**config.mk**
```make
export PLATFORM = ihp-sg13g2
export DESIGN_NAME = preg_alloc_ctrl_flat
export DESIGN_NICKNAME = d
export VERILOG_FILES = /design/src/rtl/preg_alloc_if.sv /design/src/rtl/preg_alloc_ctrl.sv /design/src/flat_wrapper.sv
export SDC_FILE = /design/constraint.sdc
export NUM_CORES = 1
export LEC_CHECK = 0
export BUFFER_PORTS_ARGS = -buffer_cell sg13g2_buf_2
export CAP_MARGIN = 25
export CORE_MARGIN = 20
export CORE_UTILIZATION = 57
export DETAILED_ROUTE_END_ITERATION = 16
export PLACE_DENSITY = 0.83
export SYNTH_ARGS = -nofsm -noshare
export SYNTH_HDL_FRONTEND = slang
export SYNTH_SLANG_ARGS = --single-unit
```
**constraint.sdc**
```tcl
create_clock -name clk -period 1.8 [get_ports clk]
set_input_delay 0 -clock clk [delete_from_list [all_inputs] [get_ports clk]]
set_output_delay 0 -clock clk [all_outputs]
set_load 0.05 [all_outputs]
```
**src/rtl/preg_alloc_if.sv**
```systemverilog
// Rename/commit side of the physical-register allocator: allocation requests,
// returned pregs, and branch checkpoint/shootdown controls.
interface preg_alloc_if #(
  parameter int NUM_PREGS         = 64,
  parameter int MAX_PREDICT_DEPTH = 4
);
  localparam int P                      = $clog2(NUM_PREGS);
  localparam int MAX_PREDICT_DEPTH_BITS = $clog2(MAX_PREDICT_DEPTH);

  // Allocation is a same-cycle request/grant: alloc_req (0..2) acts as valid,
  // alloc_grant as ready; the pregs transfer on the edge where both are high.
  // Frees, checkpoints and shootdowns are valid-only and can never be refused.
  logic [1:0]                        alloc_req;
  logic                              alloc_grant;
  logic [P-1:0]                      alloc_preg1;
  logic [P-1:0]                      alloc_preg2;
  logic [P:0]                        num_free;
  logic                              free_valid1;
  logic                              free_valid2;
  logic [P-1:0]                      free_preg1;
  logic [P-1:0]                      free_preg2;
  logic                              checkpoint_valid;
  logic [MAX_PREDICT_DEPTH_BITS-1:0] checkpoint_tag;
  logic                              branch_shootdown;
  logic [MAX_PREDICT_DEPTH_BITS-1:0] shootdown_tag;

  modport master (
    output alloc_req, free_valid1, free_valid2, free_preg1, free_preg2,
           checkpoint_valid, checkpoint_tag, branch_shootdown, shootdown_tag,
    input  alloc_grant, alloc_preg1, alloc_preg2, num_free
  );

  modport slave (
    input  alloc_req, free_valid1, free_valid2, free_preg1, free_preg2,
           checkpoint_valid, checkpoint_tag, branch_shootdown, shootdown_tag,
    output alloc_grant, alloc_preg1, alloc_preg2, num_free
  );
endinterface

```
**src/rtl/preg_alloc_ctrl.sv**
```systemverilog
// Free-list controller: circular queue of free preg IDs, two grants and two
// frees per cycle, with per-branch-tag checkpoints of the allocation pointer.
module preg_alloc_ctrl #(
  parameter int NUM_PREGS         = 64,
  parameter int NUM_ARCH_REGS     = 32,
  parameter int MAX_PREDICT_DEPTH = 4
) (
  input logic         clk,
  input logic         reset,
  preg_alloc_if.slave bus
);
  localparam int P          = $clog2(NUM_PREGS);
  localparam int INIT_FREE  = NUM_PREGS - NUM_ARCH_REGS;

  logic [P-1:0] q    [NUM_PREGS];
  logic [P:0]   ckpt [MAX_PREDICT_DEPTH];
  logic [P:0]   head;
  logic [P:0]   tail;

  logic [P:0]   num_free_w;
  logic [P:0]   head_alloc;
  logic         grant;
  logic [1:0]   grant_cnt;
  logic [1:0]   free_cnt;
  logic [P-1:0] head_idx;
  logic [P-1:0] head_idx2;
  logic [P-1:0] wr_idx1;
  logic [P-1:0] wr_idx2;

  always_comb begin
    num_free_w = tail - head;
    grant      = !reset && !bus.branch_shootdown && (bus.alloc_req != 2'd0) &&
                 (num_free_w >= (P+1)'(bus.alloc_req));
    grant_cnt  = grant ? bus.alloc_req : 2'd0;
    head_alloc = head + (P+1)'(grant_cnt);
    head_idx   = head[P-1:0];
    head_idx2  = head[P-1:0] + P'(1);
    free_cnt   = {1'b0, bus.free_valid1} + {1'b0, bus.free_valid2};
    wr_idx1    = tail[P-1:0];
    // A lone slot-2 free takes the tail slot itself.
    wr_idx2    = bus.free_valid1 ? (tail[P-1:0] + P'(1)) : tail[P-1:0];
  end

  assign bus.alloc_grant = grant;
  assign bus.alloc_preg1 = q[head_idx];
  assign bus.alloc_preg2 = q[head_idx2];
  assign bus.num_free    = num_free_w;

  always_ff @(posedge clk) begin
    if (reset) begin
      for (int i = 0; i < NUM_PREGS; i++) begin
        q[i] <= (i < INIT_FREE) ? P'(NUM_ARCH_REGS + i) : '0;
      end
      for (int i = 0; i < MAX_PREDICT_DEPTH; i++) begin
        ckpt[i] <= '0;
      end
      head <= '0;
      tail <= (P+1)'(INIT_FREE);
    end else begin
      if (bus.free_valid1) q[wr_idx1] <= bus.free_preg1;
      if (bus.free_valid2) q[wr_idx2] <= bus.free_preg2;
      tail <= tail + (P+1)'(free_cnt);
      // Shootdown wins over this cycle's grant and checkpoint; frees still land.
      if (bus.branch_shootdown) begin
        head <= ckpt[bus.shootdown_tag];
      end else begin
        head <= head_alloc;
        if (bus.checkpoint_valid) ckpt[bus.checkpoint_tag] <= head_alloc;
      end
    end
  end

  a_no_req3: assert property (@(posedge clk) disable iff (reset)
    bus.alloc_req != 2'd3);

  a_no_overfree: assert property (@(posedge clk) disable iff (reset)
    ({1'b0, num_free_w} + (P+2)'(free_cnt)) <= (P+2)'(NUM_PREGS));
endmodule

```
**src/flat_wrapper.sv**
```systemverilog
// flat-port wrapper written by rule: the top's interface ports become plain ports
module preg_alloc_ctrl_flat 
#(
  parameter int NUM_PREGS         = 64,
  parameter int NUM_ARCH_REGS     = 32,
  parameter int MAX_PREDICT_DEPTH = 4
)
  (clk, reset, bus_alloc_req, bus_free_valid1, bus_free_valid2, bus_free_preg1, bus_free_preg2, bus_checkpoint_valid, bus_checkpoint_tag, bus_branch_shootdown, bus_shootdown_tag, bus_alloc_grant, bus_alloc_preg1, bus_alloc_preg2, bus_num_free);
  preg_alloc_if #(.NUM_PREGS(NUM_PREGS), .MAX_PREDICT_DEPTH(MAX_PREDICT_DEPTH)) bus_i ();
  input logic clk;
  input logic reset;
  input wire logic [$bits(bus_i.alloc_req)-1:0] bus_alloc_req;
  input wire logic [$bits(bus_i.free_valid1)-1:0] bus_free_valid1;
  input wire logic [$bits(bus_i.free_valid2)-1:0] bus_free_valid2;
  input wire logic [$bits(bus_i.free_preg1)-1:0] bus_free_preg1;
  input wire logic [$bits(bus_i.free_preg2)-1:0] bus_free_preg2;
  input wire logic [$bits(bus_i.checkpoint_valid)-1:0] bus_checkpoint_valid;
  input wire logic [$bits(bus_i.checkpoint_tag)-1:0] bus_checkpoint_tag;
  input wire logic [$bits(bus_i.branch_shootdown)-1:0] bus_branch_shootdown;
  input wire logic [$bits(bus_i.shootdown_tag)-1:0] bus_shootdown_tag;
  output wire logic [$bits(bus_i.alloc_grant)-1:0] bus_alloc_grant;
  output wire logic [$bits(bus_i.alloc_preg1)-1:0] bus_alloc_preg1;
  output wire logic [$bits(bus_i.alloc_preg2)-1:0] bus_alloc_preg2;
  output wire logic [$bits(bus_i.num_free)-1:0] bus_num_free;
  assign bus_i.alloc_req = bus_alloc_req;
  assign bus_i.free_valid1 = bus_free_valid1;
  assign bus_i.free_valid2 = bus_free_valid2;
  assign bus_i.free_preg1 = bus_free_preg1;
  assign bus_i.free_preg2 = bus_free_preg2;
  assign bus_i.checkpoint_valid = bus_checkpoint_valid;
  assign bus_i.checkpoint_tag = bus_checkpoint_tag;
  assign bus_i.branch_shootdown = bus_branch_shootdown;
  assign bus_i.shootdown_tag = bus_shootdown_tag;
  assign bus_alloc_grant = bus_i.alloc_grant;
  assign bus_alloc_preg1 = bus_i.alloc_preg1;
  assign bus_alloc_preg2 = bus_i.alloc_preg2;
  assign bus_num_free = bus_i.num_free;
  preg_alloc_ctrl #(.NUM_PREGS(NUM_PREGS), .NUM_ARCH_REGS(NUM_ARCH_REGS), .MAX_PREDICT_DEPTH(MAX_PREDICT_DEPTH)) u_core (.clk(clk), .reset(reset), .bus(bus_i));
endmodule
```
# After elaboration in Yosys (flattened, before gate mapping)
# Memories as Yosys holds them, arrays and structs flattened. A register that Yosys moved wholly into a read port is not among the register bits.
# Cells that the tools add are included.
# op_classes
addsub	6
magnitude_cmp	1
mux	25
n_reduce_logical	9
# ops
operator	n
$mux 6	6
$mux 1	15
$add 7x2->7	2
$mux 7	2
$add 6x1->6 const B	2
$reduce_or 6->1	2
$ge 7x2->1	1
$reduce_or 7->1	1
$sub 7x7->7	1
$mux 2	2
$logic_and 1x1->1	3
$add 1x1->2	1
$logic_not 1->1	2
$reduce_bool 2->1	1
# totals
reg_bits	14
ram_bits	412
in_bits	24
elab_cells	45
mem_count	2
# memory_table
memory	depth	width	read_ports	rd_ports_with_merged_regs	write_ports	line	source
u_core.q	64	6	2	1	64	preg_alloc_ctrl.sv:15	logic [P-1:0] q [NUM_PREGS];
u_core.ckpt	4	7	1	0	4	preg_alloc_ctrl.sv:16	logic [P:0] ckpt [MAX_PREDICT_DEPTH];

# Longest topological paths before layout
# Gate-level depths: netlist (run 1).
# depth
depth_word	8
ltp_mapped	13
ltp_nobuf	8

# Least setup slack after synthesis (run 1)
# Ideal clock, no wire load.
# synth_path
kind	register to register
startpoint	reg u_core.tail[2]
endpoint	reg u_core.head[5]
setup_time_ns	0.129
arrival_time_ns	1.688
required_time_ns	1.671
path_slack_ns	-0.017
stages_incl_launch_ff	12
path_buffers	3
period_less_slack_ns	1.817
cell_sequence	dfrbpq_1 > buf_16 > nor2b_2 > buf_8 > a221oi_1 > a221oi_1 > mux2_1 > buf_1 > and2_1 > nor3_1 > mux2_1 > nor3_1
# synth_between
elab_chain_len	6
# synth_rtl
element	line	source
start, declared	preg_alloc_ctrl.sv:18	logic [P:0] tail;
start signal, assigned	preg_alloc_ctrl.sv:58	tail <= (P+1)'(INIT_FREE);
start signal, assigned	preg_alloc_ctrl.sv:62	tail <= tail + (P+1)'(free_cnt);
$sub 7x7->7	preg_alloc_ctrl.sv:31	num_free_w = tail - head;
named net bus_num_free[6]	flat_wrapper.sv:24	output wire logic [$bits(bus_i.num_free)-1:0] bus_num_free;
$ge 7x2->1	preg_alloc_ctrl.sv:33	(num_free_w >= (P+1)'(bus.alloc_req));
$logic_and 1x1->1	preg_alloc_ctrl.sv:32	grant = !reset && !bus.branch_shootdown && (bus.alloc_req != 2'd0) &&
$mux 2	preg_alloc_ctrl.sv:34	grant_cnt = grant ? bus.alloc_req : 2'd0;
$add 7x2->7	preg_alloc_ctrl.sv:35	head_alloc = head + (P+1)'(grant_cnt);
$mux 7	preg_alloc_ctrl.sv:64	if (bus.branch_shootdown) begin
end signal, assigned	preg_alloc_ctrl.sv:65	head <= ckpt[bus.shootdown_tag];
end signal, assigned	preg_alloc_ctrl.sv:67	head <= head_alloc;
end, declared	preg_alloc_ctrl.sv:17	logic [P:0] head;
# The timed path passes the listed nets, and every way through them passes these cells.
# A chain may end at the register's enable or synchronous reset.

# Worst setup path in the final report (run 1)
# layout_path
startpoint	reg u_core.head[0]
endpoint	out bus_alloc_preg2[0]
# layout_between
elab_chain_len	2
# layout_rtl
element	line	source
$add 6x1->6	preg_alloc_ctrl.sv:37	head_idx2 = head[P-1:0] + P'(1);
$mem_v2 64x6	n/a	
end, declared	flat_wrapper.sv:23	output wire logic [$bits(bus_i.alloc_preg2)-1:0] bus_alloc_preg2;
# No other way between the ends.

==> results of run 1 <==
per-layer routing:
layer   up-vias  global-route usage  share of wire
Metal4      178             0.03893           0.17
Metal5        -            0.003146          0.014
Metal3     3186              0.2540           0.41
Metal1    12520                   -              -
Metal2    13650              0.3957           0.41
synth_stat cells, types with 2 or more instances:
master    instances  share of area
buf_4            10         0.0029
a21o_2            2        0.00058
nor3_2           51          0.017
nand2_1         559          0.081
a21oi_1          57          0.010
mux4_1          183           0.14
nor2_2            2        0.00043
and3_1            5         0.0013
and2_1           29         0.0052
xor2_1            8         0.0023
a21o_1           15         0.0038
and3_2            2        0.00051
or4_1             5         0.0014
buf_1           303          0.044
nand2b_1         29         0.0052
nor4_1            7         0.0015
inv_1            94          0.010
nand3_1          36         0.0065
nand3b_1         18         0.0046
buf_2            82          0.015
o21ai_1         148          0.027
a221oi_1        131          0.038
nand4_1          17         0.0037
nor3_1           42         0.0076
nor2b_1          94          0.017
a22oi_1         318          0.069
buf_8             6         0.0028
nor2_1          238          0.034
dfrbpq_1        426           0.42
or3_1            15         0.0038
mux2_1           53          0.019
xnor2_1          17         0.0049
or2_1            15         0.0027
timing repair:
| action | in CTS | in global routing |
|---|---|---|
| hold endpoints to repair | 22 | 0 |
| setup endpoints to repair | 47 | 263 |
| hold buffers | 10 | 0 |
| pin swaps | 22 | 49 |
| setup buffers | 23 | 25 |
| gates resized for setup | 155 | 98 |
critical path: stages, from the launching register on:
cell and delay, ns:
dfrbpq_2 0.30, buf_8 0.15, buf_2 0.09, buf_8 0.08, buf_4 0.11, nand2_1 0.07
o21ai_1 0.07, nand2_1 0.11, o21ai_1 0.10, a21oi_1 0.12, o21ai_1 0.10, nand3_1 0.23
o21ai_1 0.17, buf_4 0.20
cells by family (layout without fill, tap and decap cells):
group / Yosys count / in the layout
simple gates: 1168 / 1168
compound gates: 672 / 672
buf+inv: 498 / 848
flops: 426 / 426
mux: 236 / 236
xor+xnor: 25 / 25
other cells: 1 / 426
state kept, by name (all words and copies together) (netlist names):
name and cells:
u_core.ckpt 28, u_core.q 384, u_core.head 7, u_core.tail 7
final cells by class:
| type | count | share of cell area |
|---|---|---|
| sequential | 426 | 0.3441 |
| tie | 426 | 0.05096 |
| inverter | 96 | 0.008763 |
| timing repair buffer | 686 | 0.1224 |
| clock buffer | 66 | 0.04935 |
| multi-input combinational | 2101 | 0.4244 |
where the power goes:
group | total (mW) | switching (mW) | internal (mW)
Combinational | 4.97 | 2.37 | 2.60
Sequential | 12.7 | 0.0896 | 12.6
Clock | 8.29 | 2.96 | 5.33
Total | 26.0 | 5.42 | 20.5
worst max-delay path by stage:
stage                     cells after the start                 end      startpoint
after floorplan                               7  bus_alloc_preg1[3]  u_core.head[1]
after global placement                        9  bus_alloc_preg1[2]  u_core.head[0]
after detailed placement                      9  bus_alloc_preg1[2]  u_core.head[0]
after CTS                                    11  bus_alloc_preg2[4]  u_core.head[0]
after global routing                         13  bus_alloc_preg2[0]  u_core.head[0]
final                                        13  bus_alloc_preg2[0]  u_core.head[0]
metrics by stage:
stage	instances	power [mW]	hold WS (ns)	util	setup slack, ns
2_1_floorplan	3451	15.81	0.1906	-	0.02106
3_3_place_gp	3678	16.88	0.2282	0.6449	-0.1303
3_5_place_dp	3678	16.97	0.2399	0.6449	-0.1696
4_1_cts	3777	25.42	0.001459	0.6951	-0.2389
5_1_grt	3801	26.34	0.007629	0.7038	-0.4863
6_report	3801	25.95	0.03507	0.7038	-0.4044
==> impl_metrics.csv, run 1 <==
group,metric,value,unit
min_path,hold_class,"in -> reg",
timing,slew_violations,0,
status,failed_checks,"setup timing",
critical_path,cp-end-kind,"primary output",
timing,drv_fanout,0,
cells_and_area,layout_common_cells,"nand2_1 (550), tiehi (426), dfrbpq_1 (423)",
critical_path,ff2ff_path_depth,13,
pwr,leakage,2085,nW
placement,dpl.hpwl,111.3,mm
timing,setup_tns,-8.080,ns
logic_synthesis,yosys_warnings,1,
die,io_pins,44,
critical_path,cp-start-kind,"flop",
placement,finalWeightedCongestion,0.6022,
grt,grt_pass1_vias,26950,
min_path,hold_path_end,"u_core.q[35][5]",
clock_tree,clkLatencyLatePin,0.31,ns
pwr,power_density,427.8,nW/µm²
logic_synthesis,yosys.area_share.simple,0.1944,
cells_and_area,seq_area,20870,µm²
die,initial_core_util,0.5823,
min_path,hold_depth,3,
logic_synthesis,synth_flop_cell,"dfrbpq_1",
timing,clock_skew,0.01464,ns
grt,grt_overflow_total,0,
cells_and_area,fillCellCount,3515,
routing,post_drt_wl_per_cell,40.10,µm
logic_synthesis,synthXorXnorAreaFrac,0.007232,
die,fp.dieW,336.7,µm
logic_synthesis,synthesis.area,50190,µm²
routing,initialDrtViolationCount,3945,
die,row_count,77,
clock_tree,cts_made_buffers,63,
die,dieArea,113400,µm²
critical_path,timing.rr.start,"u_core.head[0]",
clock_tree,cts.sinks,426,
cells_and_area,final_common_cell,"nand2_1",
routing,wl_metal4,25.41,mm
critical_path,critPathRequiredTime,1.80,ns
critical_path,worstSetupPathType,"reg -> out",
timing,maxClockFrequency,453.6,MHz
timing,hold_viol_final,0,
timing,slew_headroom,0.8223,
clock_tree,h-tree-depth,3,
critical_path,cp.arrival,2.20,ns
routing,drt_first_pass_iters,5,
clock_tree,path_clk_slew,0.03,ns
grt,grt_max_degree,9,
routing,wl_metal3,63.06,mm
logic_synthesis,synth_area_per_cell,16.59,µm²
logic_synthesis,syn_inst,3026,
critical_path,rrSetupSlack,-0.22,ns
pwr,irDropWorstVdd,12670,µV
die,taps,0,
critical_path,crit_fanout,8,
logic_synthesis,ys_ff_latch,426,
logic_synthesis,synth_comb_area_leader,"simple AND/OR/NAND/NOR gates",
logic_synthesis,synth-seq-area-share,0.4159,
die,die_y,336.7,µm
routing,wirelength,152.4,mm
cells_and_area,multiInputGateArea,25750,µm²
job,maxCapViolCount,0,
die,core_area,86200,µm²
grt,antenna_found_initial,0,
placement,dpl_cell_area,55590,µm²
timing,tightest_slew,0.4456,ns
placement,port_buffers,43,
clock_tree,clock_path_buffers,3,
routing,drc,0,
clock_tree,cts_tree,"done",
timing,period_minus_slack,2.204,ns
timing,period_share,1.225,
timing,setup_violations,48,
logic_synthesis,ys_types,42,
logic_synthesis,synthMuxAreaShare,0.1581,
cells_and_area,final_nets,3824,
min_path,holdCritStartpoint,"bus_free_preg1[5]",
routing,vias,29530,
timing,fin_ws,-0.4044,ns
routing,detail-route-antenna-nets,0,
grt,grt_pass1_wl,217.3,mm
critical_path,worstReg2RegEnd,"u_core.ckpt[0][0]",
routing,vias_per_cell,7.770,
cells_and_area,final_layout_size_suffix_gt1_frac,0.1187,
cells_and_area,design_area,60670,µm²
cells_and_area,antenna_cells,0,
grt,grt_use_total,0.1685,
clock_tree,root_buffer,"buf_16",
cells_and_area,syn2layout_area_growth,20.87,%
timing,rsz0062_at_grt,"true",
routing,wl_metal2,61.83,mm
status,outcome,"finished, violations left",
logic_synthesis,synth_compound_area_frac,0.1484,
Note: power is estimated with default switching activity, not from simulation.
==> run 2: changes to the inputs <==
Settings changed: CORE_UTILIZATION 57 to 60, PLACE_DENSITY 0.83 to 0.84.
Clock period 1.8 ns to 2.6 ns, I/O delays scaled along.
==> impl_metrics.csv, run 2 (synthesis gave the netlist of run 1 again) <==
group,metric,value,unit
critical_path,cp-end-kind,"primary output",
timing,rsz0062_at_grt,"false",
die,io_pins,44,
timing,drv_fanout,0,
cells_and_area,final_common_cell,"nand2_1",
critical_path,worstSetupPathType,"reg -> out",
clock_tree,clock_path_buffers,3,
clock_tree,cts_setup_buffers,0,
clock_tree,cts_made_buffers,63,
timing,period_minus_slack,2.539,ns
timing,tightest_slew,0.5209,ns
routing,post_drt_wl_per_cell,39.20,µm
timing,slew_violations,0,
routing,drt_first_pass_iters,5,
routing,drc,0,
die,fp.dieW,329.2,µm
timing,slew_headroom,0.7923,
critical_path,cp.arrival,2.54,ns
clock_tree,cts.sinks,426,
pwr,power_frac_clock,0.332,
critical_path,worstSetupStartpoint,"u_core.head[0]",
die,taps,0,
min_path,hold_class,"in -> reg",
pwr,switching_share,0.2062,
placement,port_buffers,43,
cells_and_area,final_nets,3579,
pwr,power.switching,3.570,mW
timing,hold_viol_final,0,
cells_and_area,antenna_cells,0,
clock_tree,root_buffer,"buf_16",
timing,period_share,0.9765,
timing,setup_tns,0,ns
job,maxCapViolCount,0,
timing,setup_violations,0,
grt,antenna_found_initial,0,
min_path,holdCritStartpoint,"bus_free_preg2[1]",
pwr,irDropWorstVdd,6063,µV
critical_path,cp-start-kind,"flop",
critical_path,timing.rr.start,"u_core.tail[0]",
grt,grt_pass1_vias,25430,
clock_tree,clkLatencyLatePin,0.30,ns
die,row_count,75,
grt,grt_use_total,0.1630,
cells_and_area,layout_common_cells,"nand2_1 (558), dfrbpq_1 (426), tiehi (426)",
cells_and_area,finish.utilization,0.6890,
cells_and_area,final_layout_size_suffix_gt1_frac,0.05596,
status,outcome,"finished clean",
cells_and_area,syn2layout_area_growth,12.46,%
placement,dpl.hpwl,106.8,mm
grt,grt_pass1_wl,201.7,mm
clock_tree,h-tree-depth,3,
die,initial_core_util,0.6127,
grt,grt_max_degree,9,
pwr,power_density,306.8,nW/µm²
routing,detail-route-antenna-nets,0,
pwr,power_frac_comb,0.161,
critical_path,rrSetupSlack,0.28,ns
timing,clock_skew,0.01214,ns
pwr,p_seq_frac,0.507,
grt,grt_overflow_total,0,
routing,initialDrtViolationCount,3198,
routing,vias,27390,
pwr,p_int,13.75,mW
routing,wirelength,139.4,mm
die,die_y,329.2,µm
placement,finalWeightedCongestion,0.6410,
pwr,leakage,1947,nW
cells_and_area,top_regs,"u_core.q: 384 flops, u_core.ckpt: 28 flops",
timing,hold_ws,0.04004,ns
critical_path,crit_fanout,8,
clock_tree,cts_tree,"done",
cells_and_area,regMostFlops,"u_core.q",
die,core_area,81920,µm²
cells_and_area,largest_reg_flops,384,
clock_tree,path_clk_slew,0.03,ns
die,dieArea,108400,µm²
critical_path,critPathRequiredTime,2.60,ns
routing,vias_per_cell,7.703,
timing,maxClockFrequency,393.9,MHz
run 2: cell types whose count changed in the layout (fill, tap and decap cells not counted), moves of 6 or more:
cell	before	now
nor2_1	225	238
nor2_2	15	2
buf_2	135	67
nor2b_1	88	94
nand2_2	10	2
buf_8	82	0
nand2_1	550	558
a21oi_1	44	57
buf_1	412	360
nor2b_2	7	1
buf_16	80	66
buf_4	33	2
a21oi_2	14	1
run 2: worst paths after layout:
check | cells past startpoint | end
worst min-delay path | 3 | u_core.q[44][1]
worst max register to register | 10 | u_core.q[17][4]
worst min register to register | 2 | u_core.ckpt[3][2]
worst max-delay path | 10 | bus_alloc_preg2[0]
run 2: metrics by stage:
| stage | cells | cell area [µm²] | total power [mW] | worst slack (ns) |
|---|---|---|---|---|
| finish | 3556 | 56440 | 17.32 | 0.06114 |
| floorplan | 3451 | 53280 | 10.94 | 0.7827 |
| CTS | 3556 | 56430 | 17.16 | 0.07185 |
| global placement | 3478 | 53240 | 11.47 | 0.3580 |
| detailed placement | 3478 | 53240 | 11.53 | 0.3457 |
| global route | 3556 | 56440 | 17.60 | 0.003897 |
run 2: timing repair:
action	in CTS	in global routing
cloned	0	0
pin swaps	0	1
endpoints found under the hold margin	20	0
setup endpoints to repair	1	4
hold buffers	12	0
resized for setup	1	7
run 2: area by class of cell:
| cell class | instances | area [µm²] |
|---|---|---|
| Inverter | 96 | 529.8 |
| Tie cell | 426 | 3092 |
| Clock buffer | 66 | 2994 |
| Sequential cell | 426 | 20870 |
| Fill cell | 3632 | 25480 |
| Timing Repair Buffer | 441 | 3446 |
| Multi-Input combinational cell | 2101 | 25510 |
run 2: worst max-delay path, stage by stage (launching register included):
cell and delay, ns:
dfrbpq_1 0.31, inv_1 0.29, buf_1 0.30, nor2_1 0.24, a22oi_1 0.13, o21ai_1 0.10, a21oi_1 0.11, o21ai_1 0.12
nand3_1 0.25, o21ai_1 0.18, buf_2 0.21
run 2: power groups by stage:
stage                     registers, mW  clock network, mW  logic [mW]
after floorplan                    8.81                  0        2.13
after global placement             8.85                  0        2.63
after detailed placement           8.85                  0        2.68
after CTS                          8.78               5.68        2.70
after global routing               8.79               5.92        2.89
final                              8.79               5.74        2.79
run 2: metal layers:
layer / routed length (µm) / up-vias / global-route usage
Metal1: - / 12010 / -
Metal2: 57720 / 12800 / 0.3773
Metal3: 59330 / 2418 / 0.2488
Metal4: 19770 / 166 / 0.03427
Metal5: 2580 / - / 0.007188
==> run 3: changes to the inputs <==
Settings changed: CORE_UTILIZATION 60 to 45, PLACE_DENSITY 0.84 to 0.67.
Clock period 2.6 ns to 3.21 ns, I/O delays scaled along.
==> impl_metrics.csv, run 3 (synthesis gave the netlist of run 1 again) <==
group,metric,value,unit
clock_tree,post_cts_resized,0,
routing,initialDrtViolationCount,2097,
min_path,hold_class,"in -> reg",
cells_and_area,antenna_cells,0,
routing,vias,25390,
grt,top_usage_layer,"Metal2",
clock_tree,cts_made_buffers,63,
cells_and_area,final_layout_size_suffix_gt1_frac,0.05177,
die,row_count,87,
grt,grt_pass1_wl,198.5,mm
grt,grt.metal4_usage,0.009025,
die,core_area,109700,µm²
pwr,leakage,3627,nW
routing,post_drt_wl_per_cell,39.74,µm
routing,drt_first_pass_iters,5,
timing,period_share,0.8967,
routing,detail-route-antenna-nets,0,
grt,grt_overflow_total,0,
timing,clock_skew,0.01244,ns
clock_tree,cts_tree,"done",
die,io_pins,44,
placement,port_buffers,43,
grt,grt_max_degree,9,
critical_path,crit_fanout,8,
pwr,power_density,249.8,nW/µm²
cells_and_area,final_nets,3519,
die,initial_core_util,0.4575,
timing,hold_viol_final,0,
die,dieArea,139900,µm²
placement,dpl.hpwl,108.2,mm
placement,dpl_cell_area,52740,µm²
placement,finalWeightedCongestion,0.5686,
timing,slew_violations,0,
die,fp.dieW,374.0,µm
timing,hold_ws,0.05046,ns
critical_path,path_cells,"buf_1, buf_1, buf_1, nor2b_1, nand2b_1, o21ai_1, a22oi_1, o21ai_1, a21oi_1, nor4_1, o21ai_1, buf_2",
critical_path,cpPeakStageDelay,0.42,ns
cells_and_area,regMostFlops,"u_core.q",
timing,fin_ws,0.3315,ns
die,taps,0,
clock_tree,clock_path_buffers,3,
cells_and_area,fillCellCount,6208,
critical_path,cp-start-kind,"flop",
status,outcome,"finished clean",
routing,drc,0,
cells_and_area,syn2layout_area_growth,11.63,%
grt,grt_pass1_vias,24620,
clock_tree,h-tree-depth,3,
routing,wirelength,138.9,mm
timing,tightest_slew,0.8102,ns
routing,vias_per_cell,7.261,
cells_and_area,final_common_cell,"nand2_1",
timing,setup_violations,0,
critical_path,worstSetupPathType,"reg -> out",
grt,grt_use_metal3,0.2184,
grt,grt_use_total,0.1263,
cells_and_area,largest_reg_flops,384,
pwr,irDropWorstVdd,3210,µV
timing,drv_fanout,0,
critical_path,worstSetupStartpoint,"u_core.head[2]",
clock_tree,clkLatencyLatePin,0.30,ns
placement,pre_cts_ws,0.7835,ns
timing,slew_headroom,0.6769,
grt,grtUsagemetal2,0.2825,
clock_tree,cts.sinks,426,
clock_tree,path_clk_slew,0.03,ns
grt,antenna_found_initial,0,
die,die_y,374.0,µm
critical_path,slowest_stage,"nor2b_1",
timing,maxClockFrequency,347.4,MHz
critical_path,cp-end-kind,"primary output",
critical_path,rrSetupSlack,0.52,ns
cells_and_area,layout_common_cells,"nand2_1 (559), dfrbpq_1 (426), tiehi (426)",
min_path,holdCritStartpoint,"bus_free_preg1[0]",
critical_path,critPathRequiredTime,3.21,ns
clock_tree,postCtsHoldBufs,18,
cells_and_area,design_area,56030,µm²
pwr,fin_total_pwr,13.99,mW
timing,setup_tns,0,ns
clock_tree,cts_setup_buffers,0,
timing,rsz0062_at_grt,"false",
critical_path,cp.arrival,2.88,ns
job,maxCapViolCount,0,
cells_and_area,top_regs,"u_core.q: 384 flops, u_core.ckpt: 28 flops",
clock_tree,root_buffer,"buf_16",
critical_path,timing.rr.start,"u_core.tail[1]",
timing,period_minus_slack,2.879,ns
run 3: area by class of cell:
| class | instances | area (µm²) | area share |
|---|---|---|---|
| Inverter | 96 | 529.8 | 0.009456 |
| Multi-Input combinational cell | 2101 | 25510 | 0.4553 |
| Sequential cell | 426 | 20870 | 0.3725 |
| Timing Repair Buffer | 381 | 3034 | 0.05415 |
| Clock buffer | 66 | 2994 | 0.05343 |
| Tie cell | 426 | 3092 | 0.05518 |
run 3: path summary, 6_finish.rpt:
kind | end | cells after the start
hold / removal | u_core.q[38][0] | 3
setup reg to reg | u_core.q[57][5] | 8
hold reg to reg | u_core.ckpt[3][3] | 2
setup / recovery | bus_alloc_preg2[3] | 12
run 3: where the power goes:
group	switching, mW	internal (mW)
Sequential	0.0509	7.06
Combinational	1.17	1.08
Clock	1.64	2.99
Total	2.86	11.1
run 3: layer usage:
| metal | vias to the layer above | part of all wire | routed length, µm |
|---|---|---|---|
| Metal1 | 11880 | - | - |
| Metal2 | 12170 | 0.44 | 61300 |
| Metal3 | 1289 | 0.48 | 66000 |
| Metal4 | 51 | 0.078 | 10790 |
| Metal5 | - | 0.0061 | 849 |
run 3: through the flow:
step           std cells    util
3_5_place_dp        3412  0.4807
3_3_place_gp        3412  0.4807
6_report            3496  0.5107
4_1_cts             3496  0.5107
5_1_grt             3496  0.5107
2_1_floorplan       3451       -
run 3: worst max-delay path: cells and delay by family (launching register included):
family / cells / cell delay (ns)
buffers and inverters: 4 / 0.87
AND/OR/NAND/NOR: 3 / 0.85
AO/OA/AOI/OAI: 5 / 0.60
flip-flops: 1 / 0.27
